`config.mk`:
```
export PLATFORM = asap7
export DESIGN_NAME = fifo_wr_arbiter
export DESIGN_NICKNAME = d
export VERILOG_FILES = /design/src/rtl/fifo_arb_pkg.sv /design/src/rtl/rr_pick.sv /design/src/rtl/fifo_wr_arbiter.sv
export SDC_FILE = /design/constraint.sdc
export NUM_CORES = 1
export LEC_CHECK = 0
export BUFFER_PORTS_ARGS = -buffer_cell BUFx3_ASAP7_75t_R
export CORE_MARGIN = 1
export CORE_UTILIZATION = 52
export CORNER = TC
export DETAILED_ROUTE_END_ITERATION = 10
export GPL_ROUTABILITY_DRIVEN = 0
export MAX_ROUTING_LAYER = M5
export PLACE_DENSITY = 0.82
export SYNTH_ARGS = -nofsm -noshare
export SYNTH_HDL_FRONTEND = slang
export SYNTH_SLANG_ARGS = --single-unit
export TNS_END_PERCENT = 20
```
`constraint.sdc`:
```
# times in ps, capacitances in fF
create_clock -name clk -period 425 [get_ports clk]
set_clock_uncertainty 10 [all_clocks]
set_input_delay 0 -clock clk [delete_from_list [all_inputs] [get_ports clk]]
set_output_delay 0 -clock clk [all_outputs]
set_load 2 [all_outputs]
```
`src/rtl/fifo_arb_pkg.sv`:
```
// Shared types and the round-robin search used by the fifo_dram write arbiter.
// Requester indices are carried in IDX_MAX_W bits so one function serves every NUM_REQ up to MAX_REQ.
package fifo_arb_pkg;

  localparam int MAX_REQ   = 8;
  localparam int IDX_MAX_W = 3;

  typedef enum logic {
    ST_IDLE  = 1'b0,
    ST_BURST = 1'b1
  } arb_state_e;

  // First set bit of valid, searching upward from last+1 and wrapping at num_req.
  function automatic logic [IDX_MAX_W-1:0] next_rr_index(
    input logic [MAX_REQ-1:0]   valid,
    input logic [IDX_MAX_W-1:0] last,
    input int                   num_req
  );
    logic [IDX_MAX_W-1:0] idx;
    logic [IDX_MAX_W-1:0] cand;
    logic                 found;
    idx   = '0;
    found = 1'b0;
    for (int k = 1; k <= MAX_REQ; k++) begin
      cand = IDX_MAX_W'((int'(last) + k) % num_req);
      if (!found && (k <= num_req) && valid[cand]) begin
        idx   = cand;
        found = 1'b1;
      end
    end
    return idx;
  endfunction

endpackage

```
`src/rtl/rr_pick.sv`:
```
// Combinational round-robin picker: one-hot and index of the next valid requester after last.
module rr_pick
  import fifo_arb_pkg::*;
#(
  parameter int NUM_REQ = 4,
  parameter int IDX_W   = 2
) (
  input  logic [NUM_REQ-1:0] valid,
  input  logic [IDX_W-1:0]   last,
  output logic               any,
  output logic [NUM_REQ-1:0] onehot,
  output logic [IDX_W-1:0]   idx
);

  logic [MAX_REQ-1:0]   valid_ext;
  logic [IDX_MAX_W-1:0] pick;

  assign valid_ext = MAX_REQ'(valid);
  assign pick      = next_rr_index(valid_ext, IDX_MAX_W'(last), NUM_REQ);
  assign idx       = IDX_W'(pick);
  assign any       = |valid;

  always_comb begin
    onehot = '0;
    if (any) onehot[idx] = 1'b1;
  end

endmodule

```
`src/rtl/fifo_wr_arbiter.sv`:
```
// Round-robin arbiter sharing the fifo_dram write port among NUM_REQ byte sources,
// granting one source at a time for at most MAX_BURST bytes and stalling on fifo_full.
module fifo_wr_arbiter
  import fifo_arb_pkg::*;
#(
  parameter int NUM_REQ   = 4,
  parameter int MAX_BURST = 4,
  parameter int DATA_W    = 8,
  parameter int CNT_W     = 16
) (
  input  logic                      clk,
  input  logic                      rst,
  input  logic                      arb_en,
  input  logic [NUM_REQ-1:0]        req_valid,
  input  logic [NUM_REQ*DATA_W-1:0] req_data,
  output logic [NUM_REQ-1:0]        req_ready,
  input  logic                      fifo_full,
  output logic                      fifo_wr_en,
  output logic [DATA_W-1:0]         fifo_datain,
  output logic [NUM_REQ-1:0]        grant,
  output logic                      busy,
  output logic [CNT_W-1:0]          wr_count
);

  localparam int IDX_W  = (NUM_REQ > 1) ? $clog2(NUM_REQ) : 1;
  localparam int BCNT_W = 4;

  arb_state_e          state_q, state_d;
  logic [NUM_REQ-1:0]  grant_q, grant_d;
  logic [IDX_W-1:0]    gidx_q, gidx_d;
  logic [IDX_W-1:0]    last_q, last_d;
  logic [BCNT_W-1:0]   burst_cnt_q, burst_cnt_d;
  logic [CNT_W-1:0]    wr_count_q, wr_count_d;

  logic                pick_any;
  logic [NUM_REQ-1:0]  pick_onehot;
  logic [IDX_W-1:0]    pick_idx;
  logic                in_burst, g_valid, accept;
  logic [DATA_W-1:0]   g_data;

  rr_pick #(
    .NUM_REQ (NUM_REQ),
    .IDX_W   (IDX_W)
  ) u_rr_pick (
    .valid  (req_valid),
    .last   (last_q),
    .any    (pick_any),
    .onehot (pick_onehot),
    .idx    (pick_idx)
  );

  // NOTE: every signal driven in always_comb gets a default first, so no path can infer a latch.
  always_comb begin
    g_valid = 1'b0;
    g_data  = '0;
    for (int i = 0; i < NUM_REQ; i++) begin
      if (gidx_q == IDX_W'(i)) begin
        g_valid = req_valid[i];
        g_data  = req_data[i*DATA_W +: DATA_W];
      end
    end
  end

  assign in_burst    = (state_q == ST_BURST);
  assign accept      = in_burst & g_valid & ~fifo_full;
  assign req_ready   = (in_burst && !fifo_full) ? grant_q : '0;
  assign fifo_wr_en  = accept;
  assign fifo_datain = accept ? g_data : '0;
  assign grant       = grant_q;
  assign busy        = in_burst;
  assign wr_count    = wr_count_q;

  always_comb begin
    state_d     = state_q;
    grant_d     = grant_q;
    gidx_d      = gidx_q;
    last_d      = last_q;
    burst_cnt_d = burst_cnt_q;
    wr_count_d  = wr_count_q + CNT_W'(accept);
    unique case (state_q)
      ST_IDLE: begin
        if (arb_en && pick_any) begin
          state_d     = ST_BURST;
          grant_d     = pick_onehot;
          gidx_d      = pick_idx;
          burst_cnt_d = '0;
        end
      end
      ST_BURST: begin
        if (accept) burst_cnt_d = burst_cnt_q + 1'b1;
        // A full stall leaves both the count and the grant untouched.
        if (!g_valid || (accept && (burst_cnt_q == BCNT_W'(MAX_BURST - 1)))) begin
          state_d = ST_IDLE;
          grant_d = '0;
          last_d  = gidx_q;
        end
      end
      default: state_d = ST_IDLE;
    endcase
  end

  // NOTE: sequential state uses non-blocking assignments so all registers update from pre-edge values.
  always_ff @(posedge clk or negedge rst) begin
    if (!rst) begin
      state_q     <= ST_IDLE;
      grant_q     <= '0;
      gidx_q      <= '0;
      last_q      <= IDX_W'(NUM_REQ - 1);
      burst_cnt_q <= '0;
      wr_count_q  <= '0;
    end else begin
      state_q     <= state_d;
      grant_q     <= grant_d;
      gidx_q      <= gidx_d;
      last_q      <= last_d;
      burst_cnt_q <= burst_cnt_d;
      wr_count_q  <= wr_count_d;
    end
  end

endmodule
```
; Word level (Yosys, flattened, before mapping)
; Cells that the tools add are included.
[totals]
register_bits = 29
out_inout_bits = 34
elab_cells = 93
[classes]
addsub = 6
order_cmp = 6
eq_ne = 7
mux = 37
n_bitwise = 8
n_reduce_logical = 23
[ops]
columns = op, count
row1 = 8-bit 2-to-1 mux, 5
row2 = 4-bit 2-to-1 mux, 6
row3 = 16-bit by 1-bit adder with 16-bit output, 1
row4 = 3-bit by 4-bit < comparator with 1-bit output (second input constant), 4
row5 = 4-bit one-hot mux with 2 select lines, 2
row6 = 1-bit 2-to-1 mux, 14
row7 = 1-bit binary-select mux with 3-bit select, 4
row8 = 2-bit 2-to-1 mux, 4
row9 = 2-bit AND reduction, 4
row10 = 2-bit OR reduction, 4
row11 = 1-bit logical AND, 7
row12 = 1-bit zero test, 5
row13 = 2-bit by 1-bit adder with 2-bit output (second input constant), 2
row14 = 2-bit adder (second input constant), 2
row15 = 4-bit by 1-bit adder with 4-bit output (second input constant), 1
row16 = 1-bit bitwise AND (first input constant), 4
row17 = 2-bit == test (second input constant), 2
row18 = 4-bit by 2-bit == test with 1-bit output (second input constant), 1
row19 = 2-bit by 1-bit inequality test with 1-bit output (second input constant), 2
row20 = 4-bit OR reduction, 1
row21 = 2-bit by 3-bit < comparator with 1-bit output (second input constant), 1
row22 = 1-bit bitwise AND, 2
row23 = 1-bit demux with 2-bit select, 1
row24 = 2-bit by 1-bit == test with 1-bit output (second input constant), 1
row25 = 6 further kinds, 7

; Longest topological paths before layout
; Gate-level depths: netlist of run 1.
[logic_depth]
depth_word = 22
depth_mapped = 6
ltp_nobuf = 5

; By module
; From an unflattened synthesis of run 1, not the netlist that was laid out.
[unflattened]
cells_unflattened = 238
area_unflattened_um2 = 30.458
[by_module_without_submodules]
columns = mod, n_inst, cells_per_inst, area_each_um2
row1 = fifo_wr_arbiter, 1, 206, 27.206
row2 = rr_pick, 1, 32, 3.251

; Worst setup path after synthesis of run 1
; Ideal clock, no wire load.
[synth_path]
path_kind = flip-flop to flip-flop
startpoint = register wr_count_q[1] (netlist: wr_count[1])
endpoint = register wr_count_q[12] (netlist: wr_count[12])
t_arrival_ps = 278.1
setup_slack_ps = 110.1
path_stages_with_launch = 6
path_buffers = 0
synth_period_minus_slack_ps = 314.9
path_cell_list = DFFASRHQNx1 -> OR4x1 -> OR5x1 -> OR2x2 -> OR5x1 -> XNOR2x1
[synth_between]
elab_chain_cells = 1
[synth_lines]
columns = item, line_no
row1 = from (decl), fifo_wr_arbiter.sv:33  ; logic [CNT_W-1:0] wr_count_q, wr_count_d;
row2 = from (signal assigned), fifo_wr_arbiter.sv:117  ; wr_count_q <= wr_count_d;
row3 = 16-bit by 1-bit adder with 16-bit output, fifo_wr_arbiter.sv:79  ; wr_count_d = wr_count_q + CNT_W'(accept);
row4 = via wr_count_d[12], fifo_wr_arbiter.sv:33
; The timed path passes the listed nets, and every way through them passes these cells.
; A chain may end at the register's enable or synchronous reset.

; Worst setup path after layout of run 1
[layout_path]
startpoint = register gidx_q[0]
endpoint = output fifo_datain[7]
[layout_between]
elab_chain_cells = 8
[layout_lines]
columns = item, line_no
row1 = from (decl), fifo_wr_arbiter.sv:30  ; logic [IDX_W-1:0] gidx_q, gidx_d;
row2 = from (signal assigned), fifo_wr_arbiter.sv:114  ; gidx_q <= gidx_d;
row3 = 2-bit zero test, fifo_wr_arbiter.sv:57  ; if (gidx_q == IDX_W'(i)) begin
row4 = 1-bit 2-to-1 mux (4 in series), fifo_wr_arbiter.sv:57
row5 = 1-bit bitwise AND (2 in series), fifo_wr_arbiter.sv:65  ; assign accept = in_burst & g_valid & ~fifo_full;
row6 = 8-bit 2-to-1 mux (*), fifo_wr_arbiter.sv:68  ; assign fifo_datain = accept ? g_data : '0;
row7 = to (decl), fifo_wr_arbiter.sv:19  ; output logic [DATA_W-1:0] fifo_datain,
; Every way passes the cells marked *; elsewhere a longest branch is shown, timed or not.

==> results of run 1 <==
[critical path: cells and delay by family (launching register included)]
family                 cells  cell delay (ps)
AOI/OAI and AO/OA          2               93
buffers and inverters      3               89
DFF                        1               67
and+or+nand+nor            1               69
[cells in the mapped netlist (4+ instances only)]
cell type	count	share of area [%]
OR5x1	5	2.0
OA211x2	12	4.9
AND3x1	8	2.4
OR2x2	11	3.3
NOR2x1	4	1.2
OR3x1	9	2.7
OR4x1	10	3.5
XNOR2x1	5	3.0
DFFASRHQNx1	29	38
BUFx2	5	1.3
OAI21x1	5	2.0
AO21x1	22	6.7
AND2x2	26	7.9
XNOR2x2	9	5.0
NAND2x1	9	2.7
INVx1	30	4.6
[repair_timing]
item,4_1_cts,5_1_grt
hold buffers,8,0
resized for setup,0,1
setup buffers,0,0
endpoints found under the hold margin,39,0
setup endpoints to repair,0,8
[power by group through the flow]
stage / clock (W) / combinational, W / sequential (W)
2_1_floorplan: 0 / 0.000209 / 0.000135
3_3_place_gp: 0 / 0.000264 / 0.000143
3_5_place_dp: 0 / 0.000267 / 0.000144
4_1_cts: 0.0000513 / 0.000270 / 0.000141
5_1_grt: 0.0000535 / 0.000283 / 0.000144
6_report: 0.0000505 / 0.000269 / 0.000141
[per-stage QoR]
step,setup slack (ps),total power (W)
2_1_floorplan,110,0.000344
4_1_cts,13.2,0.000463
3_5_place_dp,65.9,0.000410
6_report,45.1,0.000461
5_1_grt,30.8,0.000480
3_3_place_gp,75.5,0.000407
[registers in the layout, indices dropped and copies added (netlist names)]
name / cells
wr_count: 16
burst_cnt_q: 4
grant: 4
gidx_q: 2
last_q: 2
busy: 1
[cell families (layout without fill, tap and decap cells)]
kind of cell	Yosys count	after routing	share of synthesized area, %
DFF	29	29	38.1
and+or+nand+nor	84	84	26.8
AOI/OAI and AO/OA	51	51	19.7
buffers and inverters	38	122	6.63
xor gates and xnor gates	15	15	8.60
other	1	29	0.152
[per-layer routing]
layer  GRT usage [%]  part of all wire (%)
M5              2.61                   3.3
M2              16.4                    35
M3              16.8                    49
M7                 -                     0
M6                 -                     0
M4              4.53                    13
[final timing paths]
path / to / depth (start not counted)
max in group asynchronous: last_q[1] / 4
max: fifo_datain[7] / 6
min: wr_count[15] / 4
min in group clk: busy / 4
min reg2reg: last_q[0] / 1
max reg2reg: wr_count[6] / 5
[final cells by class]
cell class                 count  area [um^2]  share of cell area [%]
multi-input combinational    150         15.9                    40.8
inverter                      31         1.37                    3.52
tap                           54         1.57                    4.04
clock buffer                   7        0.612                    1.57
timing repair buffer          83         7.14                    18.4
tie                           29         1.27                    3.26
clock inverter                 1       0.0729                   0.187
sequential                    29         11.0                    28.2
==> flow_summary.yaml, run 1 <==
global_routing:
  overflow: 0
  first_global_vias: 2331
  grtUsageTotal_pct: 10.8
  grt_pass1_wl_um: 962
  grt_start_max_net_pins: 30
power_and_ir_drop:
  p_switching_w: 0.000187
  combinationalPowerShare_pct: 58.4
  p_int_w: 0.000274
  clkPwrFrac_pct: 11.0
  power_density_nw_per_um2: 11800
  p_seq_share_pct: 30.6
  p_sw_share_pct: 40.6
  p_leak_nw: 29.4
  vdd_ir_drop_max_mv: 2.74
clocking:
  cts_buffers: 5
  clock-sinks: 29
  clockBufferDepth: 2
  ctsHtreeMaxLevel: 2
  clockRootBuffer: "BUFx2"
  clk_latency_ps: 50
  clk_pin_slew_ps: 29
  cts_tree: "done"
layout:
  drive_gt1_share_pct: 48.2
  final_util_pct: 72.2
  nFillCells: 300
  layout_commonest_cell: "BUFx3"
  final_cell_area_um2: 38.9
  insertedDiodeCount: 0
  syn_to_final_growth_pct: 35.1
  final_cell_mix: "BUFx3 (75), INVx1 (30), DFFASRHQNx1 (29), TIEHIx1 (29), AND2x2 (26)"
  final_cells: 384
  final_nets: 369
route:
  drt-pass1-iter-count: 3
  drcViolationCount: 0
  wl_m4_um: 72
  drt_iter0_drc: 34
  viasPerCell: 6.03
  ant_nets: 0
  dr_wl_m3_um: 277
  wl_m2_um: 201
  dr_total_vias: 2316
  finalWirelength_um: 570
  wl_per_cell_um: 1.48
logic_synthesis:
  yosys_warnings: 1
  synth-seq-cells: 29
  synth_flop_cell: "DFFASRHQNx1"
  synth_cells: 218
  syn_avg_cell_area_um2: 0.132
  syn_area_um2: 28.8
  ys_async_sr_fraction_pct: 100
  yosys.cell_types.count: 28
  ys_seq_area_share_pct: 38.1
critical_path:
  crit_top_cell: "OA211x2"
  end_kind: "output pin"
  r2r_slack_ps: 87
  slowest_stage: "OR3x2"
  startpoint: "gidx_q[0]"
  crit_path_start_kind: "flop"
  crit_fanout: 21
  critPathArrivalTime_ps: 370
  cp_data_required_time_ps: 415
  worst-setup-path-type: "reg2out"
  critPathMaxStageDelay_ps: 69
  r2r-start: "gidx_q[0]"
  path_cells: "INVx1, OA211x2, OR3x2, INVx2, OA211x2, BUFx3"
placed_design:
  dp.cells: 368
  post-dp-hpwl_um: 456
  placed_cell_area_um2: 37.6
  port_buffers: 73
sta:
  timing.hold.ws_ps: -1.75
  final.period_utilization_pct: 89.4
  finalSetupViolations: 0
  final_hold_viol_count: 3
  maxClockFrequency_ghz: 2.63
  slew_headroom_pct: 58.6
  rsz0062_at_grt: "no"
  fin_crit_ps: 380
  slew_violations: 0
  fin_tns_setup_ps: 0
  worstMarginPinSlew_ps: 133
outcome:
  status: "finished, violations left"
  violations: "negative hold slack"
floorplan:
  coreArea_um2: 53.9
  placementRows: 27
  die_x_um: 9.45
  floorplan.initialDensity_pct: 53.4
  dieArea_um2: 89.2
  ios: 74
  die-height_um: 9.45
run:
  maxCapViolCount: 0
min_path:
  hold_class: "in2async"
Note: power is estimated with default switching activity, not from simulation.
==> run 2: changes to the inputs <==
Settings changed: CAP_MARGIN set to 20, RECOVER_POWER set to 25.
==> flow_summary.yaml, run 2 (same netlist as run 1, synthesis figures left out) <==
placed_design:
  dp.cells: 368
  post-dp-hpwl_um: 456
  port_buffers: 73
route:
  dr_wl_m3_um: 277
  drt-pass1-iter-count: 3
  wl_m4_um: 72
  dr_total_vias: 2316
  ant_nets: 0
  wl_per_cell_um: 1.48
  drt_iter0_drc: 34
  viasPerCell: 6.03
  finalWirelength_um: 570
  wl_m2_um: 201
  drcViolationCount: 0
clocking:
  cts_tree: "done"
  clk_latency_ps: 50
  clock-sinks: 29
  clockBufferDepth: 2
  ctsHtreeMaxLevel: 2
  cts_buffers: 5
  clk_pin_slew_ps: 29
  clockRootBuffer: "BUFx2"
critical_path:
  critPathArrivalTime_ps: 370
  crit_family: "compound AO/OA/AOI/OAI gates"
  path_buf_inv: 3
  end_kind: "output pin"
  crit_path_start_kind: "flop"
  cp_data_required_time_ps: 415
  slowest_stage: "OR3x2"
  crit_top_cell: "OA211x2"
  worst-setup-path-type: "reg2out"
  path_cells: "INVx1, OA211x2, OR3x2, INVx2, OA211x2, BUFx3"
  crit_fanout: 21
  critPathMaxStageDelay_ps: 69
run:
  maxCapViolCount: 0
power_and_ir_drop:
  clkPwrFrac_pct: 11.0
  p_int_w: 0.000274
  power_density_nw_per_um2: 11800
  p_sw_share_pct: 40.6
  p_switching_w: 0.000187
  combinationalPowerShare_pct: 58.4
  p_seq_share_pct: 30.7
  vdd_ir_drop_max_mv: 2.74
  p_leak_nw: 29.4
global_routing:
  grt_start_max_net_pins: 30
  first_global_vias: 2331
  grtUsageTotal_pct: 10.8
  overflow: 0
  grt_pass1_wl_um: 962
outcome:
  status: "finished, violations left"
  violations: "negative hold slack"
layout:
  layout_commonest_cell: "BUFx3"
  final_cell_mix: "BUFx3 (74), INVx1 (30), DFFASRHQNx1 (29), TIEHIx1 (29), AND2x2 (26)"
  insertedDiodeCount: 0
  largest_reg_flops: 16
  syn_to_final_growth_pct: 35.0
  final_nets: 369
  final_cells: 384
  drive_gt1_share_pct: 48.2
sta:
  fin_tns_setup_ps: 0
  finalSetupViolations: 0
  fin_crit_ps: 380
  timing.hold.ws_ps: -0.693
  rsz0062_at_grt: "no"
  maxClockFrequency_ghz: 2.63
  final_hold_viol_count: 2
  final.period_utilization_pct: 89.4
  worstMarginPinSlew_ps: 133
  slew_headroom_pct: 58.6
  slew_violations: 0
floorplan:
  die_x_um: 9.45
  placementRows: 27
  die-height_um: 9.45
  ios: 74
  floorplan.initialDensity_pct: 53.4
  coreArea_um2: 53.9
  dieArea_um2: 89.2
min_path:
  hold_class: "in2async"
[run 2: cell count changes in the layout (fill, tap and decap cells not counted)]
cell | before | now
BUFx2 | 14 | 15
BUFx3 | 75 | 74
[run 2: power by group through the flow]
stage                     clock network [W]  registers, W  logic [W]
after floorplan                           0      0.000135   0.000209
after global placement                    0      0.000143   0.000264
after detailed placement                  0      0.000144   0.000267
after CTS                         0.0000513      0.000141   0.000270
after global routing              0.0000535      0.000144   0.000283
final                             0.0000505      0.000141   0.000269
[run 2: worst paths after layout]
check | start | to | slack [ps] | cells after the start
min | rst | wr_count[15] | -0.7 | 4
min reg2reg | last_q[0] | last_q[0] | 51 | 1
max in group asynchronous | rst | last_q[1] | 332 | 4
max reg2reg | gidx_q[0] | wr_count[6] | 87 | 5
min in group clk | fifo_full | busy | 7 | 4
max | gidx_q[0] | fifo_datain[7] | 45 | 6
[run 2: per-layer routing]
| layer | share of wire (%) | up-vias | global-route usage, % |
|---|---|---|---|
| M6 | 0 | 0 | - |
| M1 | - | 926 | - |
| M7 | 0 | - | - |
| M5 | 3.3 | 0 | 2.61 |
| M4 | 13 | 30 | 4.53 |
| M2 | 35 | 1213 | 16.4 |
| M3 | 49 | 147 | 16.8 |
[run 2: cell type report]
class | count | area, um^2
multi-input combinational | 150 | 15.9
fill | 301 | 15.0
sequential | 29 | 11.0
timing repair buffer | 83 | 7.13
tap | 54 | 1.57
inverter | 31 | 1.37
tie | 29 | 1.27
clock buffer | 7 | 0.612
clock inverter | 1 | 0.0729
[run 2: per-stage QoR]
stage	hold slack [ps]	worst slack [ps]	util, %	cell area, um^2	power, W
finish	-0.693	45.1	72.2	38.9	0.000461
global route	4.67	30.8	72.2	38.9	0.000480
CTS	1.81	13.2	72.2	38.9	0.000463
detailed placement	4.20	65.9	69.8	37.6	0.000410
global placement	3.81	75.5	69.8	37.6	0.000407
floorplan	-36.7	110	-	30.0	0.000344
[run 2: worst register-to-register path, stage by stage, from the launching register on]
cell	delay, ps
DFFASRHQNx1	67
INVx1	35
OA211x2	61
OR3x2	70
OR4x1	50
XNOR2x2	30
[run 2: timing repair]
item                                    in CTS  in global routing
endpoints found under the setup margin       0                  8
hold buffers                                 8                  0
endpoints found under the hold margin       39                  0
setup buffers                                0                  0
resized for setup                            0                  1
==> run 3: changes to the inputs <==
Settings changed: BUFFER_PORTS_ARGS -buffer_cell BUFx3_ASAP7_75t_R to -buffer_cell BUFx4_ASAP7_75t_R.
==> flow_summary.yaml, run 3 (same netlist as run 1, synthesis figures left out) <==
outcome:
  status: "finished clean"
clocking:
  clock-sinks: 29
  clockBufferDepth: 2
  clockRootBuffer: "BUFx2"
  clk_pin_slew_ps: 28
  ctsHtreeMaxLevel: 2
  cts_buffers: 5
  post-cts-setup-buffer-count: 0
  cts_tree: "done"
  clk_latency_ps: 50
critical_path:
  critPathArrivalTime_ps: 366
  r2r_slack_ps: 96
  worst-setup-path-type: "reg2out"
  reg2regPathDepth: 5
  r2r-start: "wr_count[1]"
  end_kind: "output pin"
  cp_data_required_time_ps: 415
  worstReg2RegEnd: "wr_count[12]"
  path_buf_inv: 3
  critPathMaxStageDelay_ps: 68
  cp.depth: 6
  crit_top_cell: "OA211x2"
  crit_path_start_kind: "flop"
  path_cells: "INVx1, OA211x2, OR3x2, INVx2, OA211x2, BUFx4"
  startpoint: "gidx_q[0]"
  crit_family: "compound AO/OA/AOI/OAI gates"
  crit_fanout: 21
  slowest_stage: "OR3x2"
route:
  drt_iter0_drc: 24
  ant_nets: 0
  wl_per_cell_um: 1.50
  drcViolationCount: 0
  finalWirelength_um: 575
  dr_total_vias: 2301
  drt-pass1-iter-count: 3
  viasPerCell: 5.99
global_routing:
  grtUsageTotal_pct: 11.1
  grt_start_max_net_pins: 30
  overflow: 0
  grt_use_m2_pct: 17.1
  grt_pass1_wl_um: 972
  gr-usage-m3_pct: 17.1
  grt_use_m4_pct: 4.76
  first_global_vias: 2212
  busiest_layer: "M2"
layout:
  register_area_um2: 11.0
  final_nets: 369
  nFillCells: 314
  multiInputGateArea_um2: 15.9
  insertedDiodeCount: 0
  drive_gt1_share_pct: 48.2
  final_cell_mix: "BUFx4 (73), INVx1 (30), DFFASRHQNx1 (29), TIEHIx1 (29), AND2x2 (26)"
  layout_commonest_cell: "BUFx4"
  final_cells: 384
  largest_reg_flops: 16
  syn_to_final_growth_pct: 38.7
  final_util_pct: 74.2
placed_design:
  pre_cts_ws_ps: 73.0
  port_buffers: 73
  post-dp-hpwl_um: 458
  dp.cells: 368
power_and_ir_drop:
  vdd_ir_drop_max_mv: 2.69
  power_w: 0.000467
  p_leak_nw: 30.8
  power_density_nw_per_um2: 11700
run:
  maxCapViolCount: 0
sta:
  rsz0062_at_grt: "no"
  setup_slack_ps: 48.9
  fin_tns_setup_ps: 0
  fin_crit_ps: 376
  final.period_utilization_pct: 88.5
  worstMarginPinSlew_ps: 126
  maxClockFrequency_ghz: 2.66
  finalSetupViolations: 0
  final_hold_viol_count: 0
  slew_violations: 0
  slew_headroom_pct: 60.5
floorplan:
  die_x_um: 9.45
  floorplan.initialDensity_pct: 53.4
  coreArea_um2: 53.9
  ios: 74
  placementRows: 27
  dieArea_um2: 89.2
  die-height_um: 9.45
min_path:
  hold_class: "in2async"
==> run 3: cell type report <==
type                       instances  area share (%)
sequential                        29            27.5
clock buffer                       7            1.53
tie                               29            3.17
multi-input combinational        150            39.7
tap                               54            3.94
inverter                          31            3.43
clock inverter                     1           0.182
timing repair buffer              83            20.5
==> run 3: tightest hold or removal path, stage by stage <==
cell and delay, ps:
BUFx2 13, BUFx2 15, BUFx4 21, BUFx2 60
==> run 3: repair_timing <==
action	4_1_cts	5_1_grt
resized for setup	0	1
endpoints found under the setup margin	0	8
hold buffers	8	0
hold endpoints to repair	38	0
==> run 3: how the worst max path moves through the flow <==
stage | slack (ps) | to
2_1_floorplan | 110 | wr_count[12]
3_3_place_gp | 77 | fifo_datain[3]
3_5_place_dp | 73 | fifo_datain[2]
4_1_cts | 13 | fifo_datain[7]
5_1_grt | 30 | fifo_datain[7]
6_report | 49 | fifo_datain[7]
==> run 3: layer usage <==
layer	wire [um]	part of all wire, %	up-vias
M1	-	-	926
M2	207	36	1195
M3	277	48	149
M4	71	12	31
M5	19	3.3	0
M6	0	0	0
M7	0	0	-
==> run 3: stage by stage <==
step                      hold slack (ps)  cell area [um^2]
after floorplan                     -36.7              30.0
after global placement               6.26              38.7
after detailed placement             6.25              38.7
after CTS                            9.50              40.0
after global routing                 10.4              40.0
final                                8.73              40.0
==> run 3: power by group <==
part	switching [W]	internal [W]	total, W
clock network	0.0000277	0.0000230	0.0000506
logic	0.000128	0.000148	0.000276
registers	0.0000298	0.000111	0.000141
